`config.mk`:
```
export PLATFORM = asap7
export DESIGN_NAME = leb128_fetch
export DESIGN_NICKNAME = d
export VERILOG_FILES = /design/src/rtl/leb128_fetch_pkg.sv /design/src/rtl/leb128_fetch_step.sv /design/src/rtl/leb128_fetch.sv
export SDC_FILE = /design/constraint.sdc
export NUM_CORES = 1
export LEC_CHECK = 0
export ABC_AREA = 1
export BUFFER_PORTS_ARGS = -buffer_cell BUFx3_ASAP7_75t_R
export CORE_ASPECT_RATIO = 0.5
export CORE_UTILIZATION = 30
export CORNER = TC
export CTS_BUF_LIST = BUFx8_ASAP7_75t_R
export DETAILED_ROUTE_END_ITERATION = 8
export PLACE_DENSITY_LB_ADDON = 0.3
export SLEW_MARGIN = 30
export SYNTH_ARGS = -nofsm -noshare
export SYNTH_HDL_FRONTEND = slang
export SYNTH_SLANG_ARGS = --single-unit
```
`constraint.sdc`:
```
# times in ps, capacitances in fF
create_clock -name i_clk -period 470 [get_ports i_clk]
set_clock_uncertainty 15 [all_clocks]
set_input_delay 94 -clock i_clk [delete_from_list [all_inputs] [get_ports i_clk]]
set_output_delay 94 -clock i_clk [all_outputs]
set_load 5 [all_outputs]
```
`src/rtl/leb128_fetch_pkg.sv`:
```
// Shared definitions for the LEB128 immediate fetch unit:
// FSM states, trap codes and per-width encoding limits.
package leb128_fetch_pkg;

   typedef enum logic [2:0] {
      ST_IDLE,
      ST_REQ,
      ST_WAIT,
      ST_DECODE,
      ST_DONE
   } state_t;

   localparam logic [3:0] TRAP_NONE         = 4'd0;
   localparam logic [3:0] TRAP_MEM          = 4'd1;
   localparam logic [3:0] TRAP_LEB_OVERLONG = 4'd2;
   localparam logic [3:0] TRAP_NO_64B       = 4'd3;

   localparam logic [3:0] MAXLEN_32 = 4'd5;
   localparam logic [3:0] MAXLEN_64 = 4'd10;

   function automatic logic [3:0] maxlen(input logic is_64);
      return is_64 ? MAXLEN_64 : MAXLEN_32;
   endfunction

endpackage

```
`src/rtl/leb128_fetch_step.sv`:
```
// One LEB128 byte: merge 7 payload bits at position 7k, and on the
// terminating byte apply optional sign extension and width masking.
module leb128_step (
   input  logic [63:0] i_acc,
   input  logic [7:0]  i_byte,
   input  logic [3:0]  i_k,
   input  logic        i_signed,
   input  logic        i_is64,
   output logic [63:0] o_acc,
   output logic        o_term
);

   logic [6:0]  w_shift;
   logic [6:0]  w_bits;
   logic [6:0]  w_width;
   logic [63:0] w_part;
   logic [63:0] w_sum;
   logic [63:0] w_fill;
   logic [63:0] w_ext;

   always_comb begin
      w_shift = {3'b000, i_k} * 7'd7;
      w_bits  = w_shift + 7'd7;
      w_width = i_is64 ? 7'd64 : 7'd32;
      w_part  = {57'b0, i_byte[6:0]} << w_shift;
      w_sum   = i_acc | w_part;
      w_fill  = ~64'b0 << w_bits;
      o_term  = ~i_byte[7];
      w_ext   = w_sum;
      if (o_term && i_signed && i_byte[6] && (w_bits < w_width))
         w_ext = w_sum | w_fill;
      // payload bits landing above the result width are dropped here
      o_acc = i_is64 ? w_ext : {32'b0, w_ext[31:0]};
   end

endmodule

```
`src/rtl/leb128_fetch.sv`:
```
// LEB128 immediate fetch: reads a byte window from ROM and decodes a
// signed/unsigned 32/64-bit immediate one byte per cycle.
import leb128_fetch_pkg::*;

module leb128_fetch #(
   parameter int MEM_DEPTH = 4,
   parameter int MEM_EXTRA = 4,
   parameter bit USE_64B   = 1'b1
) (
   input  logic                     i_clk,
   input  logic                     i_reset,
   input  logic                     i_start,
   input  logic [MEM_DEPTH:0]       i_pc,
   input  logic                     i_is_signed,
   input  logic                     i_is_64,
   output logic                     o_busy,
   output logic                     o_done,
   output logic [63:0]              o_value,
   output logic [3:0]               o_length,
   output logic [MEM_DEPTH:0]       o_next_pc,
   output logic [3:0]               o_trap,
   output logic [MEM_DEPTH:0]       o_mem_addr,
   output logic [MEM_EXTRA-1:0]     o_mem_extra,
   input  logic [(2**MEM_EXTRA)*8-1:0] i_mem_data,
   input  logic                     i_mem_error
);

   localparam int AW    = MEM_DEPTH + 1;
   localparam int WIN_W = (2**MEM_EXTRA) * 8;

   state_t           r_state;
   state_t           w_state_nx;
   logic [AW-1:0]    r_pc;
   logic             r_signed;
   logic             r_is64;
   logic [WIN_W-1:0] r_win;
   logic [63:0]      r_acc;
   logic [3:0]       r_k;
   logic [63:0]      r_value;
   logic [3:0]       r_length;
   logic [AW-1:0]    r_next_pc;
   logic [3:0]       r_trap;

   logic [3:0]       w_maxlen;
   logic             w_no64;
   logic             w_last;
   logic [3:0]       w_len;
   logic [63:0]      w_acc_nx;
   logic             w_term;

   assign w_maxlen = maxlen(r_is64);
   assign w_no64   = r_is64 && !USE_64B;
   assign w_last   = (r_k == w_maxlen - 4'd1);
   assign w_len    = r_k + 4'd1;

   leb128_step u_step (
      .i_acc    (r_acc),
      .i_byte   (r_win[7:0]),
      .i_k      (r_k),
      .i_signed (r_signed),
      .i_is64   (r_is64),
      .o_acc    (w_acc_nx),
      .o_term   (w_term)
   );

   always_comb begin
      w_state_nx  = r_state;
      o_mem_addr  = '0;
      o_mem_extra = '0;
      unique case (r_state)
         ST_IDLE:   if (i_start) w_state_nx = ST_REQ;
         ST_REQ: begin
            if (w_no64) begin
               w_state_nx = ST_DONE;
            end else begin
               w_state_nx  = ST_WAIT;
               o_mem_addr  = r_pc;
               o_mem_extra = MEM_EXTRA'(w_maxlen - 4'd1);
            end
         end
         ST_WAIT:   w_state_nx = i_mem_error ? ST_DONE : ST_DECODE;
         ST_DECODE: if (w_term || w_last) w_state_nx = ST_DONE;
         ST_DONE:   w_state_nx = ST_IDLE;
         default:   w_state_nx = ST_IDLE;
      endcase
   end

   always_ff @(posedge i_clk) begin
      if (i_reset) begin
         r_state   <= ST_IDLE;
         r_pc      <= '0;
         r_signed  <= 1'b0;
         r_is64    <= 1'b0;
         r_win     <= '0;
         r_acc     <= '0;
         r_k       <= '0;
         r_value   <= '0;
         r_length  <= '0;
         r_next_pc <= '0;
         r_trap    <= TRAP_NONE;
      end else begin
         r_state <= w_state_nx;
         unique case (r_state)
            ST_IDLE: begin
               if (i_start) begin
                  r_pc     <= i_pc;
                  r_signed <= i_is_signed;
                  r_is64   <= i_is_64;
                  r_acc    <= '0;
                  r_k      <= '0;
               end
            end
            ST_REQ: begin
               if (w_no64) begin
                  r_value   <= '0;
                  r_length  <= '0;
                  r_next_pc <= r_pc;
                  r_trap    <= TRAP_NO_64B;
               end
            end
            ST_WAIT: begin
               r_win <= i_mem_data;
               if (i_mem_error) begin
                  r_value   <= '0;
                  r_length  <= '0;
                  r_next_pc <= r_pc;
                  r_trap    <= TRAP_MEM;
               end
            end
            ST_DECODE: begin
               r_acc <= w_acc_nx;
               r_win <= r_win >> 8;
               r_k   <= w_len;
               if (w_term) begin
                  r_value   <= w_acc_nx;
                  r_length  <= w_len;
                  r_next_pc <= r_pc + AW'(w_len);
                  r_trap    <= TRAP_NONE;
               end else if (w_last) begin
                  r_value   <= '0;
                  r_length  <= '0;
                  r_next_pc <= r_pc;
                  r_trap    <= TRAP_LEB_OVERLONG;
               end
            end
            default: ;
         endcase
      end
   end

   assign o_busy    = (r_state != ST_IDLE);
   assign o_done    = (r_state == ST_DONE);
   assign o_value   = r_value;
   assign o_length  = r_length;
   assign o_next_pc = r_next_pc;
   assign o_trap    = r_trap;

endmodule

```
==> results of run 1 <==
routing by layer:
metal,track usage,part of all wire
M2,0.1604,0.41
M6,0,0
M5,0.02460,0.056
M3,0.1430,0.49
M7,0,0
M4,0.01658,0.047
power by group through the flow:
stage	sequential (mW)	clock [mW]	combinational, mW
after floorplan	0.800	0	0.244
after global placement	0.805	0	0.290
after detailed placement	0.805	0	0.290
after CTS	0.782	0.630	0.291
after global routing	0.782	0.655	0.306
final	0.781	0.619	0.290
critical path, cell delays in order, from the launching register on:
cell	delay [ps]
DFFHQNx1	76
INVx1	32
AND3x1	57
AND2x2	34
BUFx3	24
layout make-up:
type	instances	area [sq um]
fill	3269	447.8
multi-input combinational	1019	105.2
sequential	281	81.94
timing repair buffer	250	23.18
inverter	260	11.56
clock buffer	48	8.398
tap	171	4.986
clock inverter	13	0.9914
tie	3	0.1312
kinds of logic after synthesis:
| kind of cell | Yosys count | share of synthesized area |
|---|---|---|
| adders and majority gates | 2 | 0.001954 |
| other | 1 | 0.0002094 |
| AOI/OAI and AO/OA | 560 | 0.2980 |
| buffers and inverters | 389 | 0.1043 |
| xor gates and xnor gates | 3 | 0.002303 |
| DFF | 281 | 0.3922 |
| and+or+nand+nor | 454 | 0.2010 |
layout by cell type, fill, tap and decap left out, drive strengths merged:
cell     count
INV        272
AND2       148
AOI211       1
OAI21       56
OA21        67
AO221        3
CKINVDC      1
AND4         1
DFFHQN     281
TIELO        3
OA221        1
OA211        7
OR2         29
XOR2         3
AO22       108
NOR2        33
BUF        298
AOI21      149
OAI22       17
AND3        36
NAND2      162
AO21       151
NAND3       23
NOR3         2
FA           2
OR3         20
sequential cells by signal, summed over array words and instances (netlist names):
register,cells
r_win,128
o_length,4
r_pc,5
o_value,64
o_trap,2
r_state,3
r_k,4
o_next_pc,5
r_acc,64
r_is64,1
r_signed,1
per-stage QoR:
stage | hold slack, ps | setup WS [ps] | std cells
CTS | 13.09 | 49.46 | 2043
detailed placement | 43.64 | 65.90 | 1982
global placement | 43.75 | 70.53 | 1982
global route | 12.55 | 35.57 | 2045
finish | 18.73 | 52.29 | 2045
floorplan | 41.45 | 118.3 | 1692
path summary, 6_finish.rpt:
check,start,end,slack (ps),depth (start not counted)
setup / recovery,r_state[0],o_mem_extra[3],52,4
hold / removal,i_reset,o_next_pc[3],19,2
setup reg to reg,r_k[0],o_value[36],56,7
hold reg to reg,o_length[0],o_length[0],44,1
==> impl_metrics.yaml, run 1 <==
run_status:
  status: "complete, no violations"
logic_synthesis:
  synthArstFlopShare: 0
  netlist_area_sq_um: 208.9
  synth_ff_type: "DFFHQNx1"
  synth_common_cells: "DFFHQNx1, INVx1, NAND2x1, AO21x1, AOI21x1"
  synth_top_area_cell: "DFFHQNx1"
  yosysWarnings: 1
  ys_seq_area_frac: 0.3922
  yosysUniqueCellTypes: 35
  syn_inst: 1690
  yosys.area.top_type_share: 0.3922
  ys_ff_latch: 281
  syn_avg_cell_area_sq_um: 0.1236
  yosysMostFrequentCell: "DFFHQNx1"
  yosys-top-cells-area: "DFFHQNx1, AOI21x1, AO22x1"
placed_design:
  io_buffer_count: 223
  gp_congestion: 0.5427
  dp_hpwl_um: 3360
  place_area_sq_um: 226.1
power_and_ir_drop:
  internal-power_mw: 1.240
  pwr-share-seq: 0.462
  switchingPower_uw: 450.4
  power.density_nw_per_um2: 7155
  combinationalPowerShare: 0.172
  p_leak_nw: 235.1
  pwr-share-clk: 0.366
  sw_frac_of_total: 0.2663
  finalPower_mw: 1.691
  peakVddDrop_mv: 2.114
detailed_routing:
  drcViolationCount: 0
  m4_wirelength_um: 227
  drt_iter0_drc: 295
  antenna_left: 0
  wl_m2_um: 1977
  vias: 14293
  first_pass_iters: 4
  drt_wl_total_um: 4853
  viasPerCell: 6.989
  wl_m3_um: 2377
  avgRoutedWirePerCell_um: 2.373
clock_network:
  cts_num_sinks: 281
  tritoncts: "built"
  holdBufCountCts: 0
  cts_buffer_depth: 3
  ctsResizeCount: 0
  root_buffer: "BUFx8"
  cts_setup_buffers: 0
  insertion_delay_ps: 82
  clk_pin_slew_ps: 15
  numCtsBuffers: 35
  ctsHtreeMaxLevel: 2
timing:
  setup_viol: 0
  tns_ps: 0
  drv_slew: 0
  hold_viol_final: 0
  slew_headroom: 0.4030
  period_share: 0.8887
  min_period_ps: 417.7
  rsz0062_at_grt: "no"
  fmax_mhz: 2394
  worst-slew-pin-transition_ps: 191.0
floorplan:
  io_pins: 227
  core_area_sq_um: 684.1
  die_w_um: 39.32
  die_area_sq_um: 812.4
  num_rows: 68
  initial_core_util: 0.3054
  die_h_um: 20.66
worst_setup_path:
  arrival_ps: 309
  path_max_fanout: 9
  critPathKind: "reg -> out"
  crit_path_end_kind: "output pin"
  critPathRequiredTime_ps: 361
  start_kind: "register"
final_layout:
  final_util: 0.3455
  finalInstanceArea_sq_um: 236.3
  drive_gt1_frac: 0.3047
  fin_nets: 1991
  diodes: 0
  areaGrowthSynthToFinish_pct: 13.12
global_routing:
  grt_pass1_wl_um: 7335
  grt_overflow: 0
  track_usage: 0.07077
  grt_max_degree: 112
  grt_pass1_vias: 13417
job:
  maxCapViolCount: 0
min_path:
  min_path_type: "in -> reg"
Power figures use the tool's default switching activity.
==> run 2: changes to the inputs <==
- CTS_BUF_LIST: BUFx8_ASAP7_75t_R -> default
- HOLD_SLACK_MARGIN: default -> 15.0
- SKIP_LAST_GASP: default -> 1
==> impl_metrics.yaml, run 2 (synthesized netlist as in run 1, its figures left out) <==
detailed_routing:
  first_pass_iters: 3
  drt_iter0_drc: 315
  wl_m2_um: 1971
  avgRoutedWirePerCell_um: 2.400
  antenna_left: 0
  m4_wirelength_um: 191
  drcViolationCount: 0
  vias: 14120
  drt_wl_total_um: 4828
  wl_m3_um: 2384
  viasPerCell: 7.018
final_layout:
  largest_register_ffs: 128
  diodes: 0
  areaGrowthSynthToFinish_pct: 11.79
  fill_cells: 3225
  final_util: 0.3414
  fin_nets: 1973
  drive_gt1_frac: 0.2960
  final_common_cell: "DFFHQNx1"
  finalInstanceArea_sq_um: 233.6
  layout_common_cells: "DFFHQNx1, INVx1, BUFx3, NAND2x1, AO21x1"
  largest_register: "r_win"
  fin_cells: 2012
power_and_ir_drop:
  peakVddDrop_mv: 3.208
  p_leak_nw: 232.9
  power.density_nw_per_um2: 6884
placed_design:
  placed_cells: 1982
  gp_congestion: 0.5427
  place_area_sq_um: 226.1
  io_buffer_count: 223
  dp_hpwl_um: 3360
clock_network:
  root_buffer: "BUFx8"
  insertion_delay_ps: 87
  tritoncts: "built"
  numCtsBuffers: 16
  cts_buffer_depth: 3
  cts_num_sinks: 281
  ctsHtreeMaxLevel: 1
  clk_pin_slew_ps: 19
run_status:
  status: "complete, no violations"
floorplan:
  core_area_sq_um: 684.1
  num_rows: 68
  die_w_um: 39.32
  initial_core_util: 0.3054
  die_area_sq_um: 812.4
  die_h_um: 20.66
  io_pins: 227
min_path:
  holdCritStartpoint: "i_pc[4]"
  min_path_type: "in -> reg"
global_routing:
  track_usage: 0.07015
  grt_pass1_vias: 13198
  grt_pass1_wl_um: 7287
  grt_max_degree: 112
  grt_overflow: 0
worst_setup_path:
  critPathKind: "reg -> out"
  rr_startpoint: "r_k[0]"
  crit_path_end: "o_mem_extra[3]"
  critPathRequiredTime_ps: 361
  r2r_slack_ps: 58
  r2r_cells: 7
  critPathLaunch: "r_state[0]"
  start_kind: "register"
  path_max_fanout: 9
  arrival_ps: 314
  crit_path_end_kind: "output pin"
  r2r-end: "o_value[11]"
timing:
  slew_headroom: 0.3782
  period_share: 0.9006
  hold_viol_final: 0
  setup_viol: 0
  tns_ps: 0
  min_period_ps: 423.3
  drv_slew: 0
  fmax_mhz: 2363
  worst-slew-pin-transition_ps: 199.0
  rsz0062_at_grt: "no"
job:
  maxCapViolCount: 0
## run 2: power breakdown
group	switching [mW]	internal, mW
combinational	0.163	0.127
clock	0.253	0.286
sequential	0.0193	0.759
## run 2: worst min-delay path by stage
| stage | cells past startpoint | endpoint |
|---|---|---|
| finish | 2 | r_pc[4] |
| detailed placement | 1 | o_length[0] |
| global route | 2 | r_pc[4] |
| floorplan | 1 | o_length[0] |
| global placement | 1 | o_length[0] |
| CTS | 2 | r_pc[4] |
## run 2: per-stage QoR
stage               total power, mW  hold slack [ps]  worst slack [ps]
floorplan                     1.044            41.45             118.3
global placement              1.095            43.75             70.53
detailed placement            1.095            43.64             65.90
CTS                           1.620            17.52             45.04
global route                  1.653            17.03             33.36
finish                        1.608            23.11             46.74
## run 2: final cells by class
cell class	count	area, sq um	area share
multi-input cells	1019	105.2	0.4502
tie cells	3	0.1312	0.0005618
flip-flops and latches	281	81.94	0.3508
repair buffers	251	23.26	0.09956
clock buffers	26	6.474	0.02772
well taps	171	4.986	0.02135
inverters	260	11.56	0.04950
clock inverters	1	0.07290	0.0003121
## run 2: repair_timing
item                                    4_1_cts  5_1_grt
hold endpoints to repair                      1        0
setup buffers                                 0        0
endpoints found under the setup margin        0        0
hold buffers                                  1        0
gates resized for setup                       0        0
## run 2: per-layer routing
metal,global-route usage,part of all wire
M3,0.1431,0.49
M4,0.01323,0.040
M6,0,0
M7,0,0
M5,0.02426,0.058
M2,0.1604,0.41
## run 2: critical path, stage by stage (launching register included)
cell and delay (ps):
DFFHQNx1 78, INVx1 32, AND3x1 57, AND2x2 34, BUFx3 24
==> run 3: changes to the inputs <==
- ABC_AREA: 1 -> default
==> impl_metrics.yaml, run 3 <==
global_routing:
  grt_overflow: 0
  grt_pass1_wl_um: 6973
  grt_max_degree: 141
  track_usage: 0.06980
  grt_pass1_vias: 12837
clock_network:
  root_buffer: "BUFx8"
  tritoncts: "built"
  insertion_delay_ps: 89
  cts_buffer_depth: 3
  cts_setup_buffers: 0
  numCtsBuffers: 16
  cts_num_sinks: 281
  holdBufCountCts: 0
  clk_pin_slew_ps: 18
  ctsHtreeMaxLevel: 1
  ctsResizeCount: 0
worst_setup_path:
  critPathKind: "reg -> out"
  crit_path_end_kind: "output pin"
  critPathRequiredTime_ps: 361
  path_max_fanout: 9
  start_kind: "register"
  arrival_ps: 317
  critPathLaunch: "r_state[1]"
  rr_startpoint: "r_k[2]"
  r2r_slack_ps: 85
  r2r-end: "o_value[46]"
  r2r_cells: 7
logic_synthesis:
  yosys-top-cells-area: "DFFHQNx1, AOI211x1, OA211x2"
  syn_inst: 1396
  yosysMostFrequentCell: "DFFHQNx1"
  synth_top_area_cell: "DFFHQNx1"
  yosysUniqueCellTypes: 33
  netlist_area_sq_um: 198.9
  yosys.area.top_type_share: 0.4120
  synthArstFlopShare: 0
  yosysWarnings: 1
  synth_ff_type: "DFFHQNx1"
  synth_common_cells: "DFFHQNx1, OA211x2, NAND2x1, AOI211x1, BUFx2"
  ys_ff_latch: 281
  ys_seq_area_frac: 0.4120
  syn_avg_cell_area_sq_um: 0.1425
timing:
  drv_slew: 0
  slew_headroom: 0.3727
  worst-slew-pin-transition_ps: 200.7
  setup_viol: 0
  rsz0062_at_grt: "no"
  fin_hold_ws_ps: 21.70
  fmax_mhz: 2349
  period_share: 0.9056
  tns_ps: 0
  setup_ws_ps: 44.35
  hold_viol_final: 0
  min_period_ps: 425.7
power_and_ir_drop:
  peakVddDrop_mv: 2.434
  pwr-share-seq: 0.494
  power.density_nw_per_um2: 7065
  p_leak_nw: 212.9
  switchingPower_uw: 396.9
  combinationalPowerShare: 0.132
  internal-power_mw: 1.179
  sw_frac_of_total: 0.2518
  pwr-share-clk: 0.373
detailed_routing:
  vias: 13308
  wl_m3_um: 2389
  avgRoutedWirePerCell_um: 2.729
  m4_wirelength_um: 184
  viasPerCell: 7.851
  drcViolationCount: 0
  drt_iter0_drc: 390
  wl_m2_um: 1774
  drt_wl_total_um: 4626
  antenna_left: 0
  first_pass_iters: 4
final_layout:
  drive_gt1_frac: 0.4211
  finalInstanceArea_sq_um: 223.1
  diodes: 0
  fill_cells: 3038
  largest_register_ffs: 128
  areaGrowthSynthToFinish_pct: 12.19
  largest_register: "r_win"
  layout_common_cells: "DFFHQNx1, BUFx3, OA211x2, NAND2x1, AOI211x1"
  fin_cells: 1695
  final_common_cell: "DFFHQNx1"
  fin_nets: 1660
floorplan:
  die_h_um: 20.21
  io_pins: 227
  num_rows: 67
  die_area_sq_um: 776.2
  initial_core_util: 0.3025
  core_area_sq_um: 657.4
  die_w_um: 38.41
min_path:
  holdCritStartpoint: "i_pc[1]"
  holdPathEnd: "r_pc[1]"
  min_path_type: "in -> reg"
  hold-path-cell-count: 2
placed_design:
  placed_cells: 1666
  place_area_sq_um: 214.4
  io_buffer_count: 223
  gp_congestion: 0.5525
  place_ws_ps: 92.82
  dp_hpwl_um: 3012
job:
  maxCapViolCount: 0
run_status:
  status: "complete, no violations"
==> run 3: changes by cell type after synthesis, moves of 83 or more <==
cell,change
AO22x1,-108
OA211x2,+166
OAI22x1,+83
INVx1,-166
AO21x1,-122
AOI211x1,+122
AOI21x1,-146
==> run 3: per-stage QoR <==
stage,power (mW),utilization
after detailed placement,1.011,0.3261
after global routing,1.618,0.3394
final,1.576,0.3394
after global placement,1.011,0.3261
after floorplan,0.9642,-
after CTS,1.586,0.3374
==> run 3: metal layers <==
metal | global-route usage | share of wire | vias up
M7 | 0 | 0 | -
M6 | 0 | 0 | 0
M5 | 0.02321 | 0.060 | 2
M4 | 0.01133 | 0.040 | 248
M3 | 0.1505 | 0.52 | 526
M2 | 0.1525 | 0.38 | 7359
M1 | - | - | 5173
==> run 3: logic make-up (layout without fill, tap and decap cells) <==
kind of cell             Yosys count  count (layout)  share of synthesized area
adder cells (fa/ha/maj)            3               3                   0.002712
flip-flops                       281             281                     0.4120
buffers and inverters            232             361                    0.07719
other                              1               3                  0.0002199
AO/OA/AOI/OAI                    501             501                     0.3357
XOR/XNOR                           7               7                   0.005791
AND/OR/NAND/NOR                  371             371                     0.1664
==> run 3: critical path, stage by stage (launching register included) <==
cell,delay (ps)
DFFHQNx1,84
INVx2,22
OR3x1,66
NOR2x1,28
BUFx3,30
==> run 3: area by class of cell <==
cell class                 count  area [sq um]  share of cell area
clock buffer                  26         7.465             0.03346
timing repair buffer         244         23.04              0.1032
multi-input combinational    882         101.6              0.4551
inverter                      91         4.082             0.01830
sequential                   281         81.97              0.3674
tap                          168         4.899             0.02196
tie                            3        0.1312           0.0005881
==> run 3: how the worst max path moves through the flow <==
stage,slack (ps),endpoint,cells after the start
floorplan,104,o_next_pc[3],9
global placement,95,r_acc[49],6
detailed placement,93,r_acc[53],6
CTS,39,o_mem_extra[2],4
global route,27,o_mem_extra[3],4
finish,44,o_mem_extra[3],4
==> run 3: power groups by stage <==
stage          sequential (mW)  clock, mW  combinational (mW)
2_1_floorplan            0.795          0               0.170
3_3_place_gp             0.805          0               0.206
3_5_place_dp             0.805          0               0.206
4_1_cts                  0.781      0.599               0.206
5_1_grt                  0.780      0.618               0.221
6_report                 0.779      0.588               0.209
